`src/rtl/pong_pkg.sv`:
```
// Shared pong definitions: goal-detector state encoding and screen geometry.
package pong_pkg;

    typedef enum logic [1:0] {
        PLAY       = 2'd0,
        SCORED     = 2'd1,
        SERVE_WAIT = 2'd2,
        OVER       = 2'd3
    } gd_state_t;

    localparam int SCREEN_W         = 640;
    localparam int SCREEN_H         = 480;
    localparam int DEF_LEFT_GOAL_X  = 0;
    localparam int DEF_RIGHT_GOAL_X = SCREEN_W - 1;

endpackage

```
`src/rtl/goal_detector_if.sv`:
```
// Scoring link: ball position and game_over in, score/recentre/freeze controls out.
interface goal_detector_if #(
    parameter int X_WIDTH = 10
);
    logic               frame_tick;
    logic [X_WIDTH-1:0] ball_x;
    logic               game_over;
    logic               score_left;
    logic               score_right;
    logic               ball_recenter;
    logic               ball_freeze;
    logic               serve_dir;

    modport master (
        input  frame_tick, ball_x, game_over,
        output score_left, score_right, ball_recenter, ball_freeze, serve_dir
    );

    modport slave (
        output frame_tick, ball_x, game_over,
        input  score_left, score_right, ball_recenter, ball_freeze, serve_dir
    );
endinterface

```
`src/rtl/serve_timer.sv`:
```
// Frame-tick down-counter for the post-goal serve delay; terminal when the count reaches zero.
module serve_timer #(
    parameter int CNT_WIDTH = 8,
    parameter int LOAD      = 59
) (
    input  logic clk,
    input  logic reset,
    input  logic clear,
    input  logic tick,
    output logic terminal
);
    logic [CNT_WIDTH-1:0] cnt;

    // Stops at zero, so it can never wrap even if ticks keep arriving.
    always_ff @(posedge clk) begin
        if (reset)
            cnt <= '0;
        else if (clear)
            cnt <= CNT_WIDTH'(LOAD);
        else if (tick && (cnt != '0))
            cnt <= cnt - 1'b1;
    end

    assign terminal = (cnt == '0);
endmodule

```
`src/rtl/goal_detector.sv`:
```
// Detects goals once per frame, pulses the scorer, then freezes the ball for a serve delay.
// All outputs registered; game_over freezes the ball until reset.
module goal_detector
    import pong_pkg::*;
#(
    parameter int X_WIDTH            = 10,
    parameter int LEFT_GOAL_X        = DEF_LEFT_GOAL_X,
    parameter int RIGHT_GOAL_X       = DEF_RIGHT_GOAL_X,
    parameter int SERVE_DELAY_FRAMES = 60,
    parameter int CNT_WIDTH          = 8
) (
    input  logic              clk,
    input  logic              reset,
    goal_detector_if.master   bus
);
    localparam logic [1:0] S_PLAY       = PLAY;
    localparam logic [1:0] S_SCORED     = SCORED;
    localparam logic [1:0] S_SERVE_WAIT = SERVE_WAIT;
    localparam logic [1:0] S_OVER       = OVER;

    localparam logic [X_WIDTH-1:0] LEFT_X  = X_WIDTH'(LEFT_GOAL_X);
    localparam logic [X_WIDTH-1:0] RIGHT_X = X_WIDTH'(RIGHT_GOAL_X);

    logic [1:0] state;
    logic       hit_left;
    logic       hit_right;
    logic       timer_tick;
    logic       timer_done;

    assign hit_left   = bus.frame_tick && (bus.ball_x <= LEFT_X);
    assign hit_right  = bus.frame_tick && (bus.ball_x >= RIGHT_X);
    assign timer_tick = (state == S_SERVE_WAIT) && bus.frame_tick && !bus.game_over;

    serve_timer #(
        .CNT_WIDTH (CNT_WIDTH),
        .LOAD      (SERVE_DELAY_FRAMES - 1)
    ) u_serve_timer (
        .clk      (clk),
        .reset    (reset),
        .clear    (state == S_SCORED),
        .tick     (timer_tick),
        .terminal (timer_done)
    );

    always_ff @(posedge clk) begin
        if (reset) begin
            state             <= S_PLAY;
            bus.score_left    <= 1'b0;
            bus.score_right   <= 1'b0;
            bus.ball_recenter <= 1'b0;
            bus.ball_freeze   <= 1'b0;
            bus.serve_dir     <= 1'b0;
        end else begin
            bus.score_left    <= 1'b0;
            bus.score_right   <= 1'b0;
            bus.ball_recenter <= 1'b0;
            case (state)
                S_PLAY: begin
                    if (bus.game_over) begin
                        state           <= S_OVER;
                        bus.ball_freeze <= 1'b1;
                    end else if (hit_left || hit_right) begin
                        // Left goal wins a tie: right player scores, serve goes left.
                        state             <= S_SCORED;
                        bus.score_right   <= hit_left;
                        bus.score_left    <= !hit_left;
                        bus.ball_recenter <= 1'b1;
                        bus.ball_freeze   <= 1'b1;
                        bus.serve_dir     <= !hit_left;
                    end
                end
                S_SCORED: begin
                    state           <= S_SERVE_WAIT;
                    bus.ball_freeze <= 1'b1;
                end
                S_SERVE_WAIT: begin
                    if (bus.game_over) begin
                        state           <= S_OVER;
                        bus.ball_freeze <= 1'b1;
                    end else if (timer_tick && timer_done) begin
                        state           <= S_PLAY;
                        bus.ball_freeze <= 1'b0;
                    end
                end
                default: begin
                    state           <= S_OVER;
                    bus.ball_freeze <= 1'b1;
                end
            endcase
        end
    end
endmodule

```
`src/flat_wrapper.sv`:
```
// flat-port wrapper written by rule: the top's interface ports become plain ports
module goal_detector_flat import pong_pkg::*;
#(
    parameter int X_WIDTH            = 10,
    parameter int LEFT_GOAL_X        = DEF_LEFT_GOAL_X,
    parameter int RIGHT_GOAL_X       = DEF_RIGHT_GOAL_X,
    parameter int SERVE_DELAY_FRAMES = 60,
    parameter int CNT_WIDTH          = 8
)
  (clk, reset, bus_frame_tick, bus_ball_x, bus_game_over, bus_score_left, bus_score_right, bus_ball_recenter, bus_ball_freeze, bus_serve_dir);
  goal_detector_if #(.X_WIDTH(X_WIDTH)) bus_i ();
  input  logic clk;
  input  logic reset;
  input wire logic [$bits(bus_i.frame_tick)-1:0] bus_frame_tick;
  input wire logic [$bits(bus_i.ball_x)-1:0] bus_ball_x;
  input wire logic [$bits(bus_i.game_over)-1:0] bus_game_over;
  output wire logic [$bits(bus_i.score_left)-1:0] bus_score_left;
  output wire logic [$bits(bus_i.score_right)-1:0] bus_score_right;
  output wire logic [$bits(bus_i.ball_recenter)-1:0] bus_ball_recenter;
  output wire logic [$bits(bus_i.ball_freeze)-1:0] bus_ball_freeze;
  output wire logic [$bits(bus_i.serve_dir)-1:0] bus_serve_dir;
  assign bus_i.frame_tick = bus_frame_tick;
  assign bus_i.ball_x = bus_ball_x;
  assign bus_i.game_over = bus_game_over;
  assign bus_score_left = bus_i.score_left;
  assign bus_score_right = bus_i.score_right;
  assign bus_ball_recenter = bus_i.ball_recenter;
  assign bus_ball_freeze = bus_i.ball_freeze;
  assign bus_serve_dir = bus_i.serve_dir;
  goal_detector #(.X_WIDTH(X_WIDTH), .LEFT_GOAL_X(LEFT_GOAL_X), .RIGHT_GOAL_X(RIGHT_GOAL_X), .SERVE_DELAY_FRAMES(SERVE_DELAY_FRAMES), .CNT_WIDTH(CNT_WIDTH)) u_core (.clk(clk), .reset(reset), .bus(bus_i));
endmodule
```
`config.mk`:
```
export PLATFORM = asap7
export DESIGN_NAME = goal_detector_flat
export DESIGN_NICKNAME = d
export VERILOG_FILES = /design/src/rtl/pong_pkg.sv /design/src/rtl/goal_detector_if.sv /design/src/rtl/serve_timer.sv /design/src/rtl/goal_detector.sv /design/src/flat_wrapper.sv
export SDC_FILE = /design/constraint.sdc
export NUM_CORES = 1
export LEC_CHECK = 0
export ABC_AREA = 1
export BUFFER_PORTS_ARGS = -buffer_cell BUFx2_ASAP7_75t_R
export CORE_MARGIN = 0.5
export CORE_UTILIZATION = 49
export CORNER = BC
export DETAILED_ROUTE_END_ITERATION = 6
export PLACE_DENSITY = 0.85
export SLEW_MARGIN = 10
export SYNTH_ARGS = -nofsm -noshare
export SYNTH_HDL_FRONTEND = slang
export SYNTH_SLANG_ARGS = --single-unit
```
`constraint.sdc`:
```
# times in ps, capacitances in fF
create_clock -name clk -period 195 [get_ports clk]
set_clock_uncertainty 20 [all_clocks]
set_input_delay 39 -clock clk [delete_from_list [all_inputs] [get_ports clk]]
set_output_delay 39 -clock clk [all_outputs]
set_load 10 [all_outputs]
```
`asap7_excerpts/config.mk`:
```
# Some lines of asap7/config.mk
# The design's config.mk overrides what is set with ?=.
export DONT_USE_CELLS          = *x1p*_ASAP7* *xp*_ASAP7*
export DONT_USE_CELLS          += SDF* ICG*
export MIN_ROUTING_LAYER       ?= M2
export MIN_CLK_ROUTING_LAYER   ?= M4
export MAX_ROUTING_LAYER       ?= M7
```
`asap7_excerpts/tech.lef`:
```
# Some lines of asap7/lef/asap7_tech_1x_201209.lef
LAYER M1
  TYPE ROUTING ;
  DIRECTION VERTICAL ;
  PITCH 0.036 ;
  WIDTH 0.018 ;
END M1
LAYER M2
  TYPE ROUTING ;
  DIRECTION HORIZONTAL ;
  WIDTH 0.018 ;
  PITCH 0.045 0.036 ;
END M2
LAYER M3
  TYPE ROUTING ;
  DIRECTION VERTICAL ;
  PITCH 0.036 ;
  WIDTH 0.018 ;
END M3
LAYER M4
  TYPE ROUTING ;
  DIRECTION HORIZONTAL ;
  PITCH 0.048 ;
  WIDTH 0.024 ;
END M4
LAYER M5
  TYPE ROUTING ;
  DIRECTION VERTICAL ;
  PITCH 0.048 ;
  WIDTH 0.024 ;
END M5
LAYER M6
  TYPE ROUTING ;
  DIRECTION HORIZONTAL ;
  PITCH 0.064 ;
  WIDTH 0.032 ;
END M6
LAYER M7
  TYPE ROUTING ;
  DIRECTION VERTICAL ;
  PITCH 0.064 ;
  WIDTH 0.032 ;
  TYPE ROUTING ;
  DIRECTION VERTICAL ;
END M7
# Some lines of asap7/lef/asap7sc7p5t_28_R_1x_220121a.lef
SITE asap7sc7p5t
  CLASS CORE ;
  SIZE 0.054 BY 0.270 ;
END asap7sc7p5t
```
`asap7_excerpts/setRC.tcl`:
```
# Some lines of asap7/setRC.tcl
# Resistance in kohm and capacitance in fF, per um of wire. Final timing uses extracted values instead.
set_layer_rc -layer M2 -resistance 4.62311E-02 -capacitance 1.84542E-01
set_layer_rc -layer M3 -resistance 3.63251E-02 -capacitance 1.53955E-01
set_layer_rc -layer M4 -resistance 2.03083E-02 -capacitance 1.89434E-01
set_layer_rc -layer M5 -resistance 1.93005E-02 -capacitance 1.71593E-01
set_layer_rc -layer M6 -resistance 1.18619E-02 -capacitance 1.76146E-01
set_layer_rc -layer M7 -resistance 1.25311E-02 -capacitance 1.47030E-01
set_wire_rc -signal -resistance 3.23151E-02 -capacitance 1.73323E-01
set_wire_rc -clock -resistance 5.13971E-02 -capacitance 1.44549E-01
```
`asap7_excerpts/cells.lib`:
```
/* An excerpt, not the whole library; the values are those that the flow read. Cells: for some kinds
   of gate, the type with the most total area after synthesis of run 1. Some cells of the worst
   setup path after synthesis of run 1 are included. Some of that path's arcs have their delay
   table, in full. Of an arc's conditions, only those that set its delay on the path are kept. All
   files have the units and conditions of the first. Other cells, attributes and tables are omitted.
   */
/* asap7/lib/NLDM/asap7sc7p5t_AO_RVT_FF_nldm_211120.lib.gz */
library (asap7sc7p5t_AO_RVT_FF_nldm_211120) {
  delay_model : table_lookup;
  capacitive_load_unit (1,ff);
  leakage_power_unit : "1pW";
  time_unit : "1ps";
  voltage_unit : "1V";
  nom_temperature : 0;
  nom_voltage : 0.77;
  operating_conditions (PVT_0P77V_0C) {
    process : 1;
    temperature : 0;
    voltage : 0.77;
  }
  lu_table_template (delay_template_7x7_x1) {
    variable_1 : input_net_transition;
    variable_2 : total_output_net_capacitance;
  }
  cell (AOI21x1_ASAP7_75t_R) {
    area : 0.11664;
    leakage_power () {
      value : 80.7926;
    }
    pin (Y) {
      direction : output;
      function : "(!A1 * !B) + (!A2 * !B)";
      max_capacitance : 23.04;
      timing () {
        related_pin : "B";
        timing_sense : negative_unate;
        timing_type : combinational;
        when : "(A1 * !A2)";
        cell_rise (delay_template_7x7_x1) {
          index_1 ("5, 10, 20, 40, 80, 160, 320");
          index_2 ("0.36, 0.72, 1.44, 2.88, 5.76, 11.52, 23.04");
          values ( \
            "6.58224, 7.57425, 9.47029, 13.229, 20.5693, 35.1955, 64.3612", \
            "8.05003, 9.04459, 10.9626, 14.6989, 22.0752, 36.696, 65.8836", \
            "10.1169, 11.4443, 13.8547, 17.8818, 25.2913, 39.8242, 68.9943", \
            "12.9424, 14.6526, 17.8209, 23.0963, 31.6689, 46.3363, 75.462", \
            "16.785, 19.029, 23.0274, 29.9133, 41.2563, 59.0409, 88.1461", \
            "22.3696, 25.2988, 30.3598, 39.3327, 54.1722, 77.5126, 113.554", \
            "30.5717, 34.2711, 40.972, 52.4448, 71.599, 102.22, 149.492" \
          );
        }
      }
    }
    pin (A1) {
      direction : input;
      capacitance : 1.23979;
      rise_capacitance : 1.22328;
      fall_capacitance : 1.23979;
    }
    pin (A2) {
      direction : input;
      capacitance : 1.08977;
      rise_capacitance : 1.08884;
      fall_capacitance : 1.08977;
    }
    pin (B) {
      direction : input;
      capacitance : 1.24162;
      rise_capacitance : 1.24162;
      fall_capacitance : 1.23913;
    }
  }
}
/* asap7/lib/NLDM/asap7sc7p5t_INVBUF_RVT_FF_nldm_220122.lib.gz */
library (asap7sc7p5t_INVBUF_RVT_FF_nldm_211120) {
  cell (INVx1_ASAP7_75t_R) {
    area : 0.04374;
    leakage_power () {
      value : 32.6162;
    }
    pin (Y) {
      direction : output;
      function : "!A";
      max_capacitance : 46.08;
    }
    pin (A) {
      direction : input;
      capacitance : 0.683716;
      rise_capacitance : 0.683678;
      fall_capacitance : 0.683716;
    }
  }
}
/* asap7/lib/NLDM/asap7sc7p5t_SIMPLE_RVT_FF_nldm_211120.lib.gz */
library (asap7sc7p5t_SIMPLE_RVT_FF_nldm_250407) {
  lu_table_template (delay_template_7x7) {
    variable_1 : input_net_transition;
    variable_2 : total_output_net_capacitance;
  }
  cell (NAND2x1_ASAP7_75t_R) {
    area : 0.08748;
    cell_leakage_power : 73.0228;
    leakage_power () {
      value : 73.0228;
    }
    pin (Y) {
      direction : output;
      function : "(!A) + (!B)";
      max_capacitance : 46.08;
    }
    pin (A) {
      direction : input;
      capacitance : 1.07898;
      rise_capacitance : 1.07898;
      fall_capacitance : 1.04531;
    }
    pin (B) {
      direction : input;
      capacitance : 1.08055;
      rise_capacitance : 1.07894;
      fall_capacitance : 1.08055;
    }
  }
  cell (NOR2x1_ASAP7_75t_R) {
    area : 0.08748;
    cell_leakage_power : 45.8729;
    leakage_power () {
      value : 45.8729;
    }
    pin (Y) {
      direction : output;
      function : "(!A * !B)";
      max_capacitance : 46.08;
    }
    pin (A) {
      direction : input;
      capacitance : 1.08944;
      rise_capacitance : 1.05275;
      fall_capacitance : 1.08944;
    }
    pin (B) {
      direction : input;
      capacitance : 1.10419;
      rise_capacitance : 1.10419;
      fall_capacitance : 1.10223;
    }
  }
  cell (NOR2x2_ASAP7_75t_R) {
    area : 0.1458;
    pin (Y) {
      direction : output;
      function : "(!A * !B)";
      max_capacitance : 92.16;
      timing () {
        related_pin : "B";
        timing_sense : negative_unate;
        timing_type : combinational;
        cell_rise (delay_template_7x7) {
          index_1 ("5, 10, 20, 40, 80, 160, 320");
          index_2 ("1.44, 2.88, 5.76, 11.52, 23.04, 46.08, 92.16");
          values ( \
            "6.09016, 8.06951, 11.8775, 19.3542, 34.1921, 63.8194, 123.039", \
            "7.48035, 9.57951, 13.4041, 20.9057, 35.7729, 65.4195, 124.63", \
            "9.25752, 12.0381, 16.54, 24.08, 38.9748, 68.6449, 127.871", \
            "11.6423, 15.2468, 21.14, 30.3126, 45.4381, 75.0007, 134.34", \
            "14.76, 19.5049, 27.2185, 39.2934, 57.8292, 88.1072, 147.358", \
            "18.9692, 25.131, 35.1373, 51.0353, 75.4672, 112.901, 173.518", \
            "24.5708, 32.5985, 45.5831, 66.4232, 98.5469, 147.987, 223.113" \
          );
        }
      }
    }
    pin (A) {
      direction : input;
      capacitance : 2.10831;
      rise_capacitance : 2.03878;
      fall_capacitance : 2.10831;
    }
    pin (B) {
      direction : input;
      capacitance : 2.22658;
      rise_capacitance : 2.22658;
      fall_capacitance : 2.22236;
    }
  }
}
/* asap7/lib/NLDM/asap7sc7p5t_SEQ_RVT_FF_nldm_220123.lib */
library (asap7sc7p5t_SEQ_RVT_FF_nldm_220123) {
  cell (DFFHQNx1_ASAP7_75t_R) {
    area : 0.2916;
    leakage_power () {
      value : 150.698;
    }
    pin (QN) {
      direction : output;
      function : "IQN";
      max_capacitance : 46.08;
    }
    pin (CLK) {
      direction : input;
      capacitance : 0.52201;
      rise_capacitance : 0.517449;
      fall_capacitance : 0.52201;
    }
    pin (D) {
      direction : input;
      capacitance : 0.62135;
      rise_capacitance : 0.62135;
      fall_capacitance : 0.619256;
    }
    ff (IQN,IQNN) {
      clocked_on : "CLK";
      next_state : "!D";
    }
  }
}
```
## The excerpt's cells in the synthesized netlist of run 1

Instances and area:

| library cell | count | total area (um2) |
|---|---|---|
| DFFHQNx1 | 15 | 4.374 |
| NOR2x1 | 18 | 1.575 |
| NAND2x1 | 15 | 1.312 |
| AOI21x1 | 11 | 1.283 |
| INVx1 | 23 | 1.006 |
| NOR2x2 | 3 | 0.437 |
| types not in the excerpt (13) | 28 | 3.120 |
| total | 113 | 13.107 |

## Slew, load and delay along the worst setup path after synthesis of run 1

No wires, ideal clock.

| launch | value |
|---|---|
| kind | reg-to-reg |
| clock arrival at the launching flip-flop | 0.0 ps |

Arc by arc:

| library cell | pins | edges | input transition (ps) | load (fF) | cell delay (ps) | arrival at the output (ps) |
|---|---|---|---|---|---|---|
| DFFHQNx1 | CLK to QN | rise to fall | 0.0 | 3.35 | 41.5 | 41.5 |
| NAND2x2 | A to Y | fall to rise | 27.0 | 5.15 | 19.9 | 61.4 |
| NOR2x2 | A to Y | rise to fall | 24.3 | 4.31 | 15.9 | 77.3 |
| NAND2x2 | A to Y | fall to rise | 18.5 | 4.02 | 15.8 | 93.1 |
| NOR2x2 | B to Y | rise to fall | 19.2 | 3.97 | 12.9 | 106.0 |
| NOR2x2 | B to Y | fall to rise | 16.3 | 7.77 | 18.0 | 124.0 |
| INVx5 | A to Y | rise to fall | 27.4 | 5.87 | 10.0 | 134.0 |
| AOI21x1 | B to Y | fall to rise | 12.2 | 0.61 | 9.2 | 143.3 |
| OA21x2 | A1 to Y | rise to rise | 10.8 | 0.62 | 16.0 | 159.3 |

| end of the path | value |
|---|---|
| arrival | 159.3 ps |
| required time | 160.0 ps |
| path slack | 0.7 ps |

==> results of run 1 <==
==> flip-flops by register name (all words and copies together), names as in the netlist <==
| name | cells |
|---|---|
| u_core.bus.serve_dir | 1 |
| u_core.state | 2 |
| u_core.u_serve_timer.cnt | 8 |
| u_core.bus.score_left | 1 |
| u_core.bus.score_right | 1 |
| u_core.bus.ball_freeze | 1 |
| u_core.bus.ball_recenter | 1 |
==> kinds of logic (layout without fill, tap and decap cells) <==
logic type	after synthesis	in the layout	share of synthesized area (%)
and+or+nand+nor	46	46	34.8
xor gates and xnor gates	1	1	1.22
AOI/OAI and AO/OA	26	26	21.6
buffers and inverters	25	51	9.01
DFF	15	15	33.4
==> worst max-delay path by stage <==
stage                                                     endpoint  depth (start not counted)  slack (ps)
after detailed placement  u_core.u_serve_timer.cnt[6]$_SDFFE_PP0P_                          8           3
after CTS                 u_core.u_serve_timer.cnt[5]$_SDFFE_PP0P_                          8         0.6
final                     u_core.u_serve_timer.cnt[5]$_SDFFE_PP0P_                          8           6
after global placement    u_core.u_serve_timer.cnt[6]$_SDFFE_PP0P_                          8           6
after floorplan           u_core.u_serve_timer.cnt[6]$_SDFFE_PP0P_                          8         0.7
after global routing      u_core.u_serve_timer.cnt[5]$_SDFFE_PP0P_                          8         0.7
==> worst max-delay path, stage by stage, from the launching register on <==
cell	delay, ps
DFFHQNx1	48
NAND2x2	15
NOR2x2	12
NAND2x2	14
NOR2x2	13
NOR2x2	16
INVx5	10
OA21x2	18
AOI21x1	8
==> area by class of cell <==
cell class                      instances  area share [%]
Tap cell                               38            6.78
Clock buffer                            4            2.77
Timing Repair Buffer                   23            10.7
Multi-Input combinational cell         73            46.2
Sequential cell                        15            26.8
Inverter                               24            6.78
==> synth_stat cells, types with 2 or more instances <==
| library cell | count |
|---|---|
| INVx1 | 23 |
| NOR2x1 | 18 |
| DFFHQNx1 | 15 |
| NAND2x1 | 15 |
| AOI21x1 | 11 |
| OA21x2 | 8 |
| AO21x1 | 3 |
| NOR2x2 | 3 |
| OAI21x1 | 3 |
| AND2x2 | 2 |
| AND3x1 | 2 |
| NAND2x2 | 2 |
| NOR3x1 | 2 |
==> what timing repair did <==
| item | CTS | global route |
|---|---|---|
| setup buffers | 0 | 1 |
| endpoints found under the hold margin | 0 | 0 |
| endpoints found under the setup margin | 0 | 5 |
==> per-stage QoR <==
stage	total power, µW	cell area [µm²]
detailed placement	235	15.8
CTS	325	16.3
floorplan	213	13.1
global route	334	16.3
global placement	233	15.8
finish	324	16.3
==> report_power, final <==
part / leakage, µW / switching, µW / internal (µW) / total (µW)
Combinational: 0.00692 / 57.1 / 42.1 / 99.2
Sequential: 0.00243 / 5.56 / 125 / 131
Clock: 0.000359 / 38.7 / 55.3 / 94.0
==> routing by layer <==
| metal | wire length [µm] | part of all wire (%) |
|---|---|---|
| M2 | 72 | 38 |
| M4 | 12 | 6.3 |
| M5 | 7 | 3.6 |
| M7 | 0 | 0 |
| M3 | 100 | 52 |
| M6 | 0 | 0 |
==> impl_metrics.tcl, run 1 <==
set metrics [dict create \
    syn_area_um2 13.1 \
    grt_pass1_wl_um 348 \
    io_buffers 18 \
    rsz0062_at_grt "no" \
    cts_hold_buffers 0 \
    clk_transition_reported_paths_ps 20 \
    finalWorstSetupSlack_ps 6.40 \
    drt-pass1-iter-count 1 \
    ys.warnings.count 1 \
    clk_latency_ps 32 \
    synth_fp_nets 127 \
    drt_iter0_markers 0 \
    slew_headroom_pct 87.7 \
    multi_input_area_um2 7.55 \
    dp_slack_ps 2.51 \
    synth_area_leaders "DFFHQNx1, NOR2x1, NAND2x1" \
    std_cell_rows 19 \
    n_fill_cell 147 \
    crit_path_start_kind "flip-flop" \
    fin_cells 177 \
    routed_wl_um 192 \
    hp-class "input pin to flip-flop" \
    cap_violations 0 \
    clock-root-buffer "BUFx2" \
    synth_cells 113 \
    gr-total-overflow 0 \
    period_share_pct 96.7 \
    dieArea_um2 38.1 \
    synth_area_per_cell_um2 0.116 \
    ctsResizeCount 0 \
    cp-end-kind "flip-flop" \
    whs_ps 2.53 \
    ir_drop_mv 8.88 \
    synth_area_leader_cell "DFFHQNx1" \
    via_per_inst 5.15 \
    async_flop_share_pct 0 \
    critPathKind "flip-flop to flip-flop" \
    worstMarginPinSlew_ps 39.3 \
    cts_buffer_depth 2 \
    hold_end "u_core.u_serve_timer.cnt[3]$_SDFFE_PP0P_" \
    numCtsBuffers 3 \
    htreeDepth 1 \
    r2r-end "u_core.u_serve_timer.cnt[5]$_SDFFE_PP0P_" \
    grt_use_m4_pct 2.11 \
    finalHoldViolations 0 \
    synth_ff_type "DFFHQNx1" \
    grt_usage_pct 7.59 \
    synth-seq-cells 15 \
    crit_fanout 7 \
    drc_errors 0 \
    fmax_ghz 5.30 \
    setup_viol 0 \
    p_leak_uw 0.00971 \
    vias 912 \
    min_delay_path_depth 2 \
    m2_usage_pct 15.1 \
    cts_num_sinks 15 \
    ioPinCount 19 \
    die_h_um 6.17 \
    finalNetCount 154 \
    reg2reg_slack_ps 6 \
    fin_util_pct 62.1 \
    coreArea_um2 26.3 \
    timing.setup.tns_ps 0 \
    gr-usage-m3_pct 16.2 \
    cts_tree "done" \
    ys_types 19 \
    final_common_cell "INVx1" \
    grt_pass1_vias 933 \
    hp-start "reset" \
    outcome "finished, final reports clean" \
    p_per_area_nw_per_um2 19800 \
    hpwl_um 167 \
    cp-startpoint "u_core.u_serve_timer.cnt[0]$_SDFFE_PP0P_" \
    period_minus_slack_ps 189 \
    wl_per_cell_um 1.08 \
    ff2ff_path_depth 8 \
    area_delta_synth_final_pct 24.7 \
    drive_above_1_share_pct 33.1 \
    ant_nets 0 \
    dp.cells 172 \
    crit_arrival_ps 190 \
    reg2reg_from "u_core.u_serve_timer.cnt[0]$_SDFFE_PP0P_" \
    required_ps 196 \
    regArea_um2 4.37 \
    initial_utilization_pct 49.8 \
    globalplace.congestion 0.499 \
    n_antenna_cell 0 \
    synth_top_area_share_pct 33.4 \
    gr-max-usage-layer "M3" \
    finalMaxSlewViolations 0 \
    grt_max_degree 10 \
    dieWidth_um 6.17 \
    final_cell_mix "INVx1, BUFx2, NOR2x1" \
    ys_seq_area_share_pct 33.4 \
]
(Power assumes the default switching activity.)
==> run 2, diff against run 1 <==
--- a/config.mk
+++ b/config.mk
@@ -7,6 +7,7 @@
 export LEC_CHECK = 0
 export ABC_AREA = 1
 export BUFFER_PORTS_ARGS = -buffer_cell BUFx2_ASAP7_75t_R
+export CORE_ASPECT_RATIO = 0.8
 export CORE_MARGIN = 0.5
 export CORE_UTILIZATION = 49
 export CORNER = BC
==> run 2 against run 1 <==
Net effect: cell count shrank 2.8%; global-route usage rose by 0.30 points; flip-flop and latch count unchanged; critical endpoint is now u_core.u_serve_timer.cnt[4]$_SDFFE_PP0P_; power is 8.8% lower; core utilization is 3.0 points higher; register-to-register slack got worse by 2 ps; first-iteration DRC count stayed put; largest cell class unchanged.
==> impl_metrics.tcl, run 2 (synthesis results as in run 1) <==
set metrics [dict create \
    path_common_cell "NOR2x2" \
    drt_iter0_markers 0 \
    die_h_um 5.63 \
    clock-root-buffer "BUFx2" \
    cp-end-kind "flip-flop" \
    drt-pass1-iter-count 1 \
    grt_usage_pct 7.89 \
    ioPinCount 19 \
    dieArea_um2 38.2 \
    period_share_pct 97.7 \
    n_fill_cell 129 \
    finalWorstSetupSlack_ps 4.47 \
    report.power.total_uw 296 \
    hpwl_um 174 \
    area_delta_synth_final_pct 22.8 \
    via_per_inst 5.70 \
    worstMarginPinSlew_ps 40.6 \
    slew_headroom_pct 87.3 \
    globalplace.congestion 0.493 \
    drc_errors 0 \
    gr-total-overflow 0 \
    finalHoldViolations 0 \
    initial_utilization_pct 53.0 \
    critPathKind "flip-flop to flip-flop" \
    m3_length_um 94 \
    crit_buf_inv 1 \
    setup_viol 0 \
    n_antenna_cell 0 \
    routed_wl_um 208 \
    required_ps 196 \
    clk_latency_ps 32 \
    finalMaxSlewViolations 0 \
    htreeDepth 1 \
    largest_register_ffs 8 \
    cp_top_family "simple AND/OR/NAND/NOR gates" \
    hp-class "input pin to flip-flop" \
    final_common_cell "INVx1" \
    numCtsBuffers 3 \
    grt_max_degree 10 \
    dp_slack_ps 2.14 \
    dieWidth_um 6.78 \
    worstPathCellList "NAND2x2, NOR2x2, NAND2x2, NOR2x2, NOR2x2, BUFx3, AOI21x1, AOI21x1" \
    crit_arrival_ps 191 \
    final_cell_mix "INVx1, BUFx2, NOR2x1" \
    cts_num_sinks 15 \
    fmax_ghz 5.25 \
    reg_top3 "u_core.u_serve_timer.cnt: 8 flops, u_core.state: 2 flops" \
    coreArea_um2 24.7 \
    std_cell_rows 16 \
    wl_m4_um 18 \
    p_per_area_nw_per_um2 18400 \
    cts_tree "done" \
    ctsResizeCount 0 \
    finalNetCount 155 \
    outcome "finished, final reports clean" \
    wl_m2_um 84 \
    drive_above_1_share_pct 33.6 \
    p_leak_uw 0.00963 \
    period_minus_slack_ps 191 \
    wl_per_cell_um 1.21 \
    crit_fanout 4 \
    slowest_delay_ps 48 \
    clk_transition_reported_paths_ps 20 \
    cts_buffer_depth 2 \
    ir_drop_mv 7.62 \
    io_buffers 18 \
    vias 980 \
    grt_pass1_vias 921 \
    cap_violations 0 \
    grt_pass1_wl_um 352 \
    cp_slowest_cell "DFFHQNx1" \
    regMostFlops "u_core.u_serve_timer.cnt" \
    ant_nets 0 \
    crit_path_start_kind "flip-flop" \
]
[run 2: cell types whose count changed in the layout (fill, tap and decap cells not counted)]
cell / previous run / this run
BUFx3: 5 / 6
BUFx2: 21 / 22
BUFx12: 1 / 0
[run 2: routing by layer]
layer	up-vias	GRT usage [%]	share of wire, %
M7	-	0	0
M6	0	0	0
M5	0	3.62	4.8
M4	16	3.60	8.7
M3	46	14.7	45
M2	516	16.9	40
M1	402	-	-
[run 2: final timing paths]
path,from,to,slack [ps],cells after the start
worst max-delay path,u_core.u_serve_timer.cnt[0]$_SDFFE_PP0P_,u_core.u_serve_timer.cnt[4]$_SDFFE_PP0P_,4,8
worst min-delay path,reset,u_core.u_serve_timer.cnt[3]$_SDFFE_PP0P_,3,2
worst max register to register,u_core.u_serve_timer.cnt[0]$_SDFFE_PP0P_,u_core.u_serve_timer.cnt[4]$_SDFFE_PP0P_,4,8
worst min register to register,u_core.bus.ball_freeze$_SDFFE_PP0P_,u_core.bus.ball_freeze$_SDFFE_PP0P_,25,3
[run 2: worst reg2reg max path, stage delays in order (launching register included)]
cell      delay (ps)
DFFHQNx1          48
NAND2x2           17
NOR2x2            13
NAND2x2           16
NOR2x2            14
NOR2x2            17
BUFx3             18
AOI21x1            8
AOI21x1            9
[run 2: per-stage QoR]
step | TNS (ps) | utilization (%) | hold slack, ps | std cells | instance area [µm²]
3_5_place_dp | 0 | 63.2 | 24.9 | 166 | 15.6
2_1_floorplan | 0 | - | 25.8 | 113 | 13.1
5_1_grt | -6.70 | 65.1 | 2.60 | 172 | 16.1
4_1_cts | 0 | 64.4 | 3.53 | 170 | 15.9
6_report | 0 | 65.1 | 3.45 | 172 | 16.1
3_3_place_gp | 0 | 63.2 | 23.9 | 166 | 15.6
[run 2: where the power goes]
group,switching [µW],internal [µW],total [µW],leakage (µW)
clock,36.5,27.3,63.8,0.000174
sequential,5.54,126,131,0.00243
combinational,58.2,42.5,101,0.00702
total,100,195,296,0.00963
[run 2: layout make-up]
cell class / instances / area [µm²] / area share [%]
Clock buffer: 4 / 0.292 / 1.81
Inverter: 24 / 1.11 / 6.88
Multi-Input combinational cell: 73 / 7.55 / 46.9
Sequential cell: 15 / 4.37 / 27.2
Tap cell: 32 / 0.933 / 5.80
Timing Repair Buffer: 24 / 1.84 / 11.4
[run 2: repair_timing]
item	in CTS	in global routing
endpoints found under the setup margin	0	5
hold buffers	0	0
setup buffers	0	2
hold endpoints to repair	0	0
